[src/rtl/mem_wb_stage.sv]
// mem_wb_stage: single-entry MEM->WB pipeline register with load-data
// extraction from a synchronous RAM and a forwarding tap toward earlier stages.
module mem_wb_stage #(
  parameter int XLEN = 32,
  parameter int RA_W = 5
) (
  input  logic            clk,
  input  logic            rstn,
  input  logic            me_valid,
  output logic            me_ready,
  input  logic [XLEN-1:0] me_alu_o,
  input  logic [RA_W-1:0] me_rd,
  input  logic            me_mem2reg,
  input  logic            me_regs_write,
  input  logic [2:0]      me_func3_code,
  input  logic [XLEN-1:0] me_mem_data,
  input  logic            flush,
  input  logic            wb_ready,
  output logic            wb_valid,
  output logic [RA_W-1:0] wb_rd,
  output logic            wb_regs_write,
  output logic [XLEN-1:0] wb_wdata,
  output logic            fwd_valid,
  output logic [RA_W-1:0] fwd_rd,
  output logic [XLEN-1:0] fwd_data
);

  localparam int OFS_W = $clog2(XLEN / 8);

  typedef enum logic [1:0] {
    ST_EMPTY     = 2'd0,
    ST_WAIT_DATA = 2'd1,
    ST_FULL      = 2'd2
  } state_t;

  state_t            state_r;
  state_t            state_nxt_s;
  logic [XLEN-1:0]   alu_r;
  logic [XLEN-1:0]   data_r;
  logic [RA_W-1:0]   rd_r;
  logic [2:0]        func3_r;
  logic [OFS_W-1:0]  ofs_r;
  logic              mem2reg_r;
  logic              regs_write_r;
  logic              accept_s;
  logic [XLEN-1:0]   load_val_s;

  // Pick the addressed lane of the RAM word and extend it according to func3.
  // Misaligned offsets are rounded down to the access size; no fault is raised.
  function automatic logic [XLEN-1:0] load_extract(
    input logic [XLEN-1:0]  raw,
    input logic [2:0]       f3,
    input logic [OFS_W-1:0] ofs
  );
    logic [OFS_W-1:0] h_ofs;
    logic [OFS_W-1:0] w_ofs;
    logic [7:0]       b_v;
    logic [15:0]      h_v;
    logic [31:0]      w_v;
    logic [XLEN-1:0]  res;
    h_ofs = ofs & ~OFS_W'(1);
    w_ofs = ofs & ~OFS_W'(3);
    b_v   = 8'(raw >> {ofs, 3'b000});
    h_v   = 16'(raw >> {h_ofs, 3'b000});
    w_v   = 32'(raw >> {w_ofs, 3'b000});
    case (f3)
      3'b000:  res = XLEN'($signed(b_v));
      3'b001:  res = XLEN'($signed(h_v));
      3'b010:  res = XLEN'($signed(w_v));
      3'b100:  res = XLEN'(b_v);
      3'b101:  res = XLEN'(h_v);
      3'b110:  res = (XLEN == 64) ? XLEN'(w_v) : raw;
      default: res = raw;   // LD at XLEN=64 and all undefined codes
    endcase
    return res;
  endfunction

  assign me_ready = (state_r == ST_EMPTY) | ((state_r == ST_FULL) & wb_ready) | flush;
  assign accept_s = me_valid & me_ready & ~flush;

  // Next-state selection; flush overrides everything and drops any pending load.
  always_comb begin
    state_nxt_s = state_r;
    if (flush) begin
      state_nxt_s = ST_EMPTY;
    end else begin
      case (state_r)
        ST_EMPTY: begin
          if (accept_s) begin
            state_nxt_s = me_mem2reg ? ST_WAIT_DATA : ST_FULL;
          end else begin
            state_nxt_s = ST_EMPTY;
          end
        end
        ST_WAIT_DATA: begin
          state_nxt_s = ST_FULL;
        end
        ST_FULL: begin
          if (accept_s) begin
            state_nxt_s = me_mem2reg ? ST_WAIT_DATA : ST_FULL;
          end else if (wb_ready) begin
            state_nxt_s = ST_EMPTY;
          end else begin
            state_nxt_s = ST_FULL;
          end
        end
        default: begin
          state_nxt_s = ST_EMPTY;
        end
      endcase
    end
  end

  // State register.
  always_ff @(posedge clk or negedge rstn) begin
    if (!rstn) begin
      state_r <= ST_EMPTY;
    end else begin
      state_r <= state_nxt_s;
    end
  end

  // Entry fields: captured on accept; RAM data lands during the WAIT_DATA cycle.
  always_ff @(posedge clk or negedge rstn) begin
    if (!rstn) begin
      alu_r        <= {XLEN{1'b0}};
      data_r       <= {XLEN{1'b0}};
      rd_r         <= {RA_W{1'b0}};
      func3_r      <= 3'b000;
      ofs_r        <= {OFS_W{1'b0}};
      mem2reg_r    <= 1'b0;
      regs_write_r <= 1'b0;
    end else if (accept_s) begin
      alu_r        <= me_alu_o;
      rd_r         <= me_rd;
      func3_r      <= me_func3_code;
      ofs_r        <= me_alu_o[OFS_W-1:0];
      mem2reg_r    <= me_mem2reg;
      regs_write_r <= me_regs_write;
    end else if ((state_r == ST_WAIT_DATA) && !flush) begin
      data_r       <= me_mem_data;
    end
  end

  assign load_val_s    = load_extract(data_r, func3_r, ofs_r);
  assign wb_valid      = (state_r == ST_FULL);
  assign wb_rd         = rd_r;
  assign wb_wdata      = mem2reg_r ? load_val_s : alu_r;
  assign wb_regs_write = regs_write_r & (rd_r != {RA_W{1'b0}}) & wb_valid;
  assign fwd_valid     = wb_regs_write;
  assign fwd_rd        = wb_rd;
  assign fwd_data      = wb_wdata;

endmodule

[config.mk]
export PLATFORM = ihp-sg13g2
export DESIGN_NAME = mem_wb_stage
export DESIGN_NICKNAME = d
export VERILOG_FILES = /design/src/rtl/mem_wb_stage.sv
export SDC_FILE = /design/constraint.sdc
export NUM_CORES = 1
export LEC_CHECK = 0
export ABC_CLOCK_PERIOD_IN_PS = 1200
export BUFFER_PORTS_ARGS = -buffer_cell sg13g2_buf_2
export CORE_MARGIN = 20
export CORE_UTILIZATION = 50
export CTS_BUF_LIST = sg13g2_buf_4 sg13g2_buf_8
export DETAILED_ROUTE_END_ITERATION = 10
export PLACE_DENSITY = 0.8
export SLEW_MARGIN = 20
export SYNTH_ARGS = -nofsm -noshare
export SYNTH_HDL_FRONTEND = slang
export SYNTH_SLANG_ARGS = --single-unit
[constraint.sdc]
create_clock -name clk -period 1.2 [get_ports clk]
set_input_delay 0.12 -clock clk [delete_from_list [all_inputs] [get_ports clk]]
set_output_delay 0.12 -clock clk [all_outputs]
set_load 0.01 [all_outputs]
; Word level (Yosys, flattened, before mapping)
; Index checks and enable logic that the tools add are counted.
[totals]
ff_bits = 78
latchBits = 0
ram_bits = 0
mem_bits_ro = 0
in_bits = 79
word_cells = 38
mem_count = 0
[classes]
addsub = 0
mul = 0
div = 0
n_lt_le_gt_ge = 0
eq_ne = 5
shifts = 2
mux = 8
bitwise = 9
reduce_logical = 6
[op_table]
columns = operator, count
row1 = $pmux 32 s4, 1
row2 = $mux 32, 1
row3 = $shr 32x5->16, 1
row4 = $shr 32x5->8, 1
row5 = $mux 2, 5
row6 = $eq 3x3->1 const B, 2
row7 = $pmux 2 s3, 1
row8 = $and 1x1->1, 5
row9 = $reduce_bool 5->1, 1
row10 = $eq 3x1->1 const B, 1
row11 = $logic_not 3->1, 1
row12 = $eq 2x1->1 const B, 1
row13 = $eq 2x2->1 const B, 1
row14 = $logic_not 2->1, 1
row15 = $not 1->1, 2
row16 = $or 1x1->1, 2
row17 = $reduce_and 2->1, 1
row18 = $logic_and 1x1->1, 1
row19 = $logic_not 1->1, 1

; Depth between registers and ports, before layout
; Gate-level depths: netlist of run 1.
[depth]
depth_word = 9
depth_mapped = 8
ltp_nobuf = 4

; Worst setup path before layout of run 1
; OpenSTA, ideal clock, no wires.
[synth_path]
path_kind = register -> output
start = reg func3_r[0]
end = out wb_wdata[1]
arrival_time_ps = 989
t_required_ps = 1080
slack_ps = 91
stages_incl_launch_ff = 8
path_buffers = 3
cell_sequence = dfrbpq_1 -> buf_16 -> nand2b_2 -> buf_8 -> nor4_1 -> a221oi_1 -> o21ai_1 -> buf_1
[synth_between]
elab_chain_len = 3
elab_cells_between_ends = 6
cone_classes = 3 x eq/ne / 2 x mux / 1 x reduce/logical
[synth_lines]
columns = element, line_no
row1 = "start, declared", 41  ; logic [2:0] func3_r;
row2 = "start signal, assigned", 136  ; func3_r <= me_func3_code;
row3 = "$eq 3x1->1, or another cell as far along", 66  ; case (f3)
row4 = $pmux 32 s4 (*), 66
row5 = $mux 32 (*), 148  ; assign wb_wdata = mem2reg_r ? load_val_s : alu_r;
row6 = "end, declared", 22  ; output logic [XLEN-1:0] wb_wdata,
; Mark *: on every way between the ends. The rest lies on a longest branch, timed or not.

==> results of run 1 <==
==> cells in the final DEF, fill, tap and decap left out, drive strengths merged, types with 7 or more instances in the layout <==
| cell type | instances |
|---|---|
| buf | 243 |
| dfrbpq | 76 |
| dlygate4sd3 | 75 |
| mux2 | 73 |
| a22oi | 34 |
| nand2 | 32 |
| inv | 27 |
| o21ai | 19 |
| nor2b | 18 |
| and2 | 9 |
| a221oi | 9 |
| a21oi | 9 |
| nand3 | 8 |
| nor2 | 7 |
==> worst reg2reg max path, stage by stage (launching register included) <==
cell	delay (ps)
dfrbpq_1	190
nor2b_1	110
nor4_2	160
buf_4	170
buf_2	170
mux2_1	200
==> Yosys cell counts <==
| cell type | count | area share (%) |
|---|---|---|
| nor2_2 | 1 | 0.15 |
| a221oi_1 | 9 | 1.8 |
| a21o_1 | 2 | 0.34 |
| and3_1 | 1 | 0.17 |
| buf_1 | 43 | 4.2 |
| buf_4 | 2 | 0.39 |
| nand2_1 | 32 | 3.1 |
| dfrbpq_1 | 76 | 50 |
| nor2_1 | 6 | 0.59 |
| nand2b_2 | 1 | 0.20 |
| nand3b_1 | 1 | 0.17 |
| a22oi_1 | 34 | 5.0 |
| mux2_2 | 1 | 0.27 |
| nand2b_1 | 2 | 0.25 |
| or2_1 | 3 | 0.37 |
| nor4_2 | 1 | 0.29 |
| nor2b_1 | 18 | 2.2 |
| buf_16 | 1 | 0.61 |
| mux2_1 | 72 | 18 |
| inv_1 | 23 | 1.7 |
| nor3_1 | 3 | 0.37 |
| and2_1 | 9 | 1.1 |
| a21oi_1 | 9 | 1.1 |
| buf_8 | 9 | 2.9 |
| nor4_1 | 2 | 0.29 |
| nand3_1 | 8 | 0.98 |
| o21ai_1 | 19 | 2.3 |
| buf_2 | 9 | 1.1 |
==> through the flow <==
step / power (uW) / setup TNS, ps
5_1_grt: 8922 / -21360
6_report: 8591 / -16060
3_5_place_dp: 6493 / -402.0
4_1_cts: 8436 / -15350
2_1_floorplan: 5654 / 0
3_3_place_gp: 6412 / 0
==> power groups by stage <==
stage | clock network [uW] | logic (uW) | registers (uW)
2_1_floorplan | 0 | 1350 | 4310
3_3_place_gp | 0 | 2000 | 4410
3_5_place_dp | 0 | 2060 | 4430
4_1_cts | 1710 | 2320 | 4410
5_1_grt | 1820 | 2640 | 4460
6_report | 1700 | 2470 | 4410
==> worst max path at each step <==
stage | start | end | slack [ps] | cells after the start
3_3_place_gp | alu_r[1] | wb_wdata[0] | 50 | 5
2_1_floorplan | func3_r[0] | wb_wdata[1] | 90 | 7
5_1_grt | func3_r[0] | wb_wdata[3] | -370 | 6
3_5_place_dp | alu_r[1] | fwd_data[26] | -60 | 7
4_1_cts | alu_r[1] | fwd_data[28] | -280 | 7
6_report | alu_r[1] | fwd_data[17] | -300 | 7
==> layer usage <==
layer	part of all wire [%]	up-vias	routed length (um)	GRT usage [%]
Metal5	0.36	-	73	0
Metal4	5.1	7	1038	0.1048
Metal3	40	167	8127	14.70
Metal2	55	1841	11190	28.82
Metal1	-	1932	-	-
==> cell families (layout without fill, tap and decap cells) <==
group / Yosys count / count (layout) / synth area share (%)
flip-flops: 76 / 76 / 50.35
buffers and inverters: 87 / 345 / 10.89
AND/OR/NAND/NOR: 88 / 88 / 10.28
AO/OA/AOI/OAI: 73 / 73 / 10.53
multiplexers: 73 / 73 / 17.94
==> flip-flops by register name (all words and copies together), names as in the netlist <==
signal / cells
func3_r: 3
fwd_rd: 5
regs_write_r: 1
alu_r: 32
state_r: 2
mem2reg_r: 1
data_r: 32
==> cell type report <==
cell class	instances	area (um2)
clock inverters	4	21.77
inverters	23	127.0
repair buffers	301	3491
flip-flops and latches	76	3730
clock buffers	17	391.9
fillers	553	3505
multi-input cells	234	2963
==> what timing repair did <==
action	in CTS	in global routing
resized for setup	32	21
setup buffers	10	2
pin swaps	14	13
hold buffers	75	0
setup endpoints to repair	64	66
hold endpoints to repair	75	0
==> summary.txt, run 1 <==
Run status
  – Status: complete, but fails checks
  – Failing checks: max-fanout violations, negative setup slack

Floorplanning
  – Tap cell count: 0
  – Die Y: ~160 um
  – CORE AREA: roughly 14,000 um2
  – DIE AREA: ~26,000 um2
  – Site row count: 31
  – Die span in x: about 160 um
  – Io pins: about 160
  – Initial Utilization: between 50 and 60%

Timing
  – RSZ-0062 raised after global routing: true
  – Final worst slack: -300.7 ps
  – Hold WS: between 100 and 150 ps
  – Min Tclk post-route: ~1500 ps
  – Max-fanout violation count: 1
  – Fmax: 0.6664 GHz
  – Slew @ Worst Pin: roughly 260 ps
  – # setup viols final: 64
  – Final period util: 125.1%
  – Relative slew slack: about nine tenths
  – Hold Fails Final Rpt: 0
  – Slew Viols, Final: 0
  – Clock skew: between 6 and 7 ps

Layout
  – Finished Cell Area: roughly 11,000 um2
  – Fin cells: 655
  – Final net count: between 700 and 800
  – Final Util: between 70 and 80%
  – Inserted Diodes: 0
  – Syn-to-layout area delta: 45.02%
  – Share of cells above drive strength 1: between 30 and 40%

Setup path
  – FF-to-FF End: alu_r[18]
  – Element type at the critical path end: output pin
  – CP most frequent cell: buf_8
  – Max FO, Critical Path: 6
  – Reg2Reg Setup Slack: 100 ps
  – Crit path kind: reg2out
  – CP Data Required Time: 1080 ps
  – CP peak stage delay: around 220 ps
  – Buf+Inv Stages, Crit Path: 3
  – CP max-delay cell: dfrbpq_2
  – Cell Chain, Critical Path: mux2_1, and2_1, o21ai_1, buf_8, buf_8, nand2_2, buf_2
  – Worst R2R Start: state_r[1]
  – Crit path max-delay family: buffers and inverters
  – Worst Path Arrival: about 1400 ps
  – R2R cell count: 5
  – CP startpoint kind: flip-flop

Power
  – Comb pwr share: about 29%
  – Clock share of power: 19.8%
  – Maximum VDD drop: 10,190 uV
  – Net Switching: between 2000 and 2500 uW
  – P per Cell Area: 801.1 nW/um2
  – Internal power: between 6000 and 7000 uW
  – Lkg Pwr: about 0.33 uW
  – Sw Ratio: ~25%
  – Flop pwr share: 51.4%

Clock tree
  – H-tree Lvls: 4
  – Num CTS Buffers: 17
  – # clock sinks: 76
  – Worst-skew pair later-pin latency: about 340 ps
  – Root buffer cell: buf_4
  – CTS tree: done
  – Clk slew on worst S/H paths: 40 ps
  – CTS Buffer Depth: 2

GRT
  – Global route overflow: 0
  – Antenna violations before repair: 0
  – Global-route wire length before repair: ~30,000 um
  – Tot GR Track Use: 10.47%
  – Vias in the first global route: around 4,000
  – Largest net degree at the start of global routing: 17

Placement
  – Placed Cells: approximately 550
  – Post-place setup slack: -55.67 ps
  – RePlAce Congestion: 0.5727
  – Number of port buffers: between 150 and 200
  – Detail Placement HPWL: 14,280 um
  – Placed inst area: a little under 9000 um2

Routing
  – Remaining DRCs: 0
  – Final wirelength: 20,430 um
  – Initial DRC count: 231
  – Post-DR wirelength/cell: a little over 30 um
  – Vias per inst: approximately 6.0
  – Vias: approximately 3,900
  – Final ANT Viol Nets: 0
  – Drt pass-1 iters: 4

Worst hold path
  – Min-Delay Path Depth: 4
  – Min-delay worst type: in2reg
  – Hold wc startpoint: wb_ready
  – Worst Hold End: state_r[1]

Run
  – # Max-Cap Violations: 0

Synth
  – Synth Area per Inst: 18.63 um2
  – Cells after Synth: roughly 400
  – Syn_nets: around 480
  – Seq/Total Area, Yosys: between 50% and 60%
  – Yosys reg bits: 76
  – Distinct cells, synth: 28
  – Ys Warns: 1
  – Synthesized cell area: between 7000 and 8000 um2
Note: power is estimated with default switching activity, not from simulation.
==> run 2: changes to the inputs <==
- ABC_CLOCK_PERIOD_IN_PS: 1200 -> 1700
- TNS_END_PERCENT: unset -> 5
- clock period: 1.2 -> 1.7 ns (I/O delays scaled with it)
==> summary.txt, run 2 (synthesis results as in run 1) <==
Clock tree
  – H-tree Lvls: 4
  – # clock sinks: 76
  – Worst-skew pair later-pin latency: about 330 ps
  – Num CTS Buffers: 17
  – CTS tree: done
  – CTS Buffer Depth: 2
  – Clk slew on worst S/H paths: roughly 30 ps
  – Root buffer cell: buf_4

GRT
  – Metal2 Resource Use GR: between 20% and 30%
  – Metal3 GRT Util: 14.31%
  – Vias in the first global route: 3,595
  – Largest net degree at the start of global routing: 17
  – Tot GR Track Use: between 9 and 10%
  – Most used routing layer: Metal2
  – Global-route wire length before repair: 26,120 um
  – Antenna violations before repair: 0
  – Metal4 Use GR: less than 1%
  – Global route overflow: 0

Setup path
  – Max FO, Critical Path: 5
  – Cell Chain, Critical Path: mux2_1, and3_1, o21ai_1, buf_2, buf_2, buf_1, nand2_1, buf_2
  – Buf+Inv Stages, Crit Path: 4
  – Reg2Reg Setup Slack: 510 ps
  – Crit path kind: reg2out
  – CP peak stage delay: ~210 ps
  – CP max-delay cell: dfrbpq_2
  – CP most frequent cell: buf_2
  – Crit path max-delay family: buffers and inverters
  – CP startpoint kind: flip-flop
  – Element type at the critical path end: output pin
  – CP Data Required Time: 1530 ps
  – Worst Path Arrival: around 1400 ps

Timing
  – Hold WS: 11.64 ps
  – Max-fanout violation count: 1
  – Slew @ Worst Pin: 334.8 ps
  – Min Tclk post-route: ~1600 ps
  – Final period util: approximately 90%
  – Setup_tns: 0 ps
  – Slew Viols, Final: 0
  – Clock skew: 4.941 ps
  – Hold Fails Final Rpt: 0
  – Fmax: ~0.64 GHz
  – Relative slew slack: approximately 87%
  – # setup viols final: 0

Floorplanning
  – Io pins: ~160
  – Tap cell count: 0
  – Die Y: between 150 and 200 um
  – Die span in x: between 150 and 200 um
  – Site row count: 31
  – CORE AREA: around 14,000 um2
  – DIE AREA: about 26,000 um2
  – Initial Utilization: 51.97%

Placement
  – Placed inst area: between 8000 and 9000 um2
  – Number of port buffers: 156
  – Detail Placement HPWL: 14,390 um
  – RePlAce Congestion: about 0.57

Routing
  – Final wirelength: 17,790 um
  – Post-DR wirelength/cell: 30.26 um
  – Remaining DRCs: 0
  – Final ANT Viol Nets: 0
  – Initial DRC count: 166
  – Vias: roughly 3,500
  – Vias per inst: 5.883
  – Drt pass-1 iters: 4

Power
  – Power Total: a little under 6000 uW
  – Lkg Pwr: around 0.37 uW
  – P per Cell Area: just over 600 nW/um2
  – Maximum VDD drop: approximately 11,000 uV

Run
  – # Max-Cap Violations: 0

Layout
  – Most common cell after layout, fill and taps aside: buf_2
  – Final Util: approximately 66%
  – Inserted Diodes: 0
  – Final net count: 665
  – Syn-to-layout area delta: 26.72%
  – Share of cells above drive strength 1: roughly a third
  – Finished Cell Area: between 9000 and 10,000 um2
  – Commonest non-fill, non-tap cells in the layout: 167 x buf_2, 75 x dfrbpq_1, 72 x mux2_1, 42 x buf_1, 34 x a22oi_1

Run status
  – Status: complete, but fails checks
  – Failing checks: max-fanout violations

Worst hold path
  – Min-delay worst type: in2reg
## run 2: cell type report
cell class	instances	area [um2]
inverters	23	127.0
fillers	704	4859
clock buffers	17	391.9
repair buffers	234	2232
clock inverters	4	21.77
flip-flops and latches	76	3725
multi-input cells	234	2874
## run 2: worst paths after layout
path,depth (start not counted),startpoint,to
max,8,alu_r[1],wb_wdata[17]
min,3,me_alu_o[14],alu_r[14]
max reg2reg,4,state_r[0],data_r[17]
min reg2reg,2,alu_r[14],alu_r[14]
max in group asynchronous,3,rstn,state_r[0]
min in group asynchronous,1,rstn,data_r[12]
## run 2: per-stage QoR
step,setup slack [ps],std cells
finish,129.8,588
global route,-3.038,588
CTS,3.458,570
detailed placement,280.1,540
global placement,372.8,540
floorplan,540.7,397
## run 2: power breakdown
| group | total (uW) | switching, uW | internal [uW] |
|---|---|---|---|
| registers | 3120 | 223 | 2900 |
| logic | 1470 | 696 | 777 |
| clock network | 1180 | 462 | 715 |
## run 2: what timing repair did
action | 4_1_cts | 5_1_grt
setup buffers | 2 | 3
gates resized for setup | 2 | 14
endpoints found under the setup margin | 26 | 56
pin swaps | 1 | 0
hold buffers | 7 | 15
endpoints found under the hold margin | 7 | 15
## run 2: layer usage
metal   routed length (um)  share of wire [%]  vias to the layer above
Metal1                   -                  -                     1787
Metal2                9418                 53                     1596
Metal3                7870                 44                       74
Metal4                 500                2.8                        2
Metal5                   2              0.011                        -
## run 2: tightest hold or removal path, delay by kind of cell
family          cells  cell delay [ps]
simple gates        1               30
buf+inv             1               60
compound gates      1               40
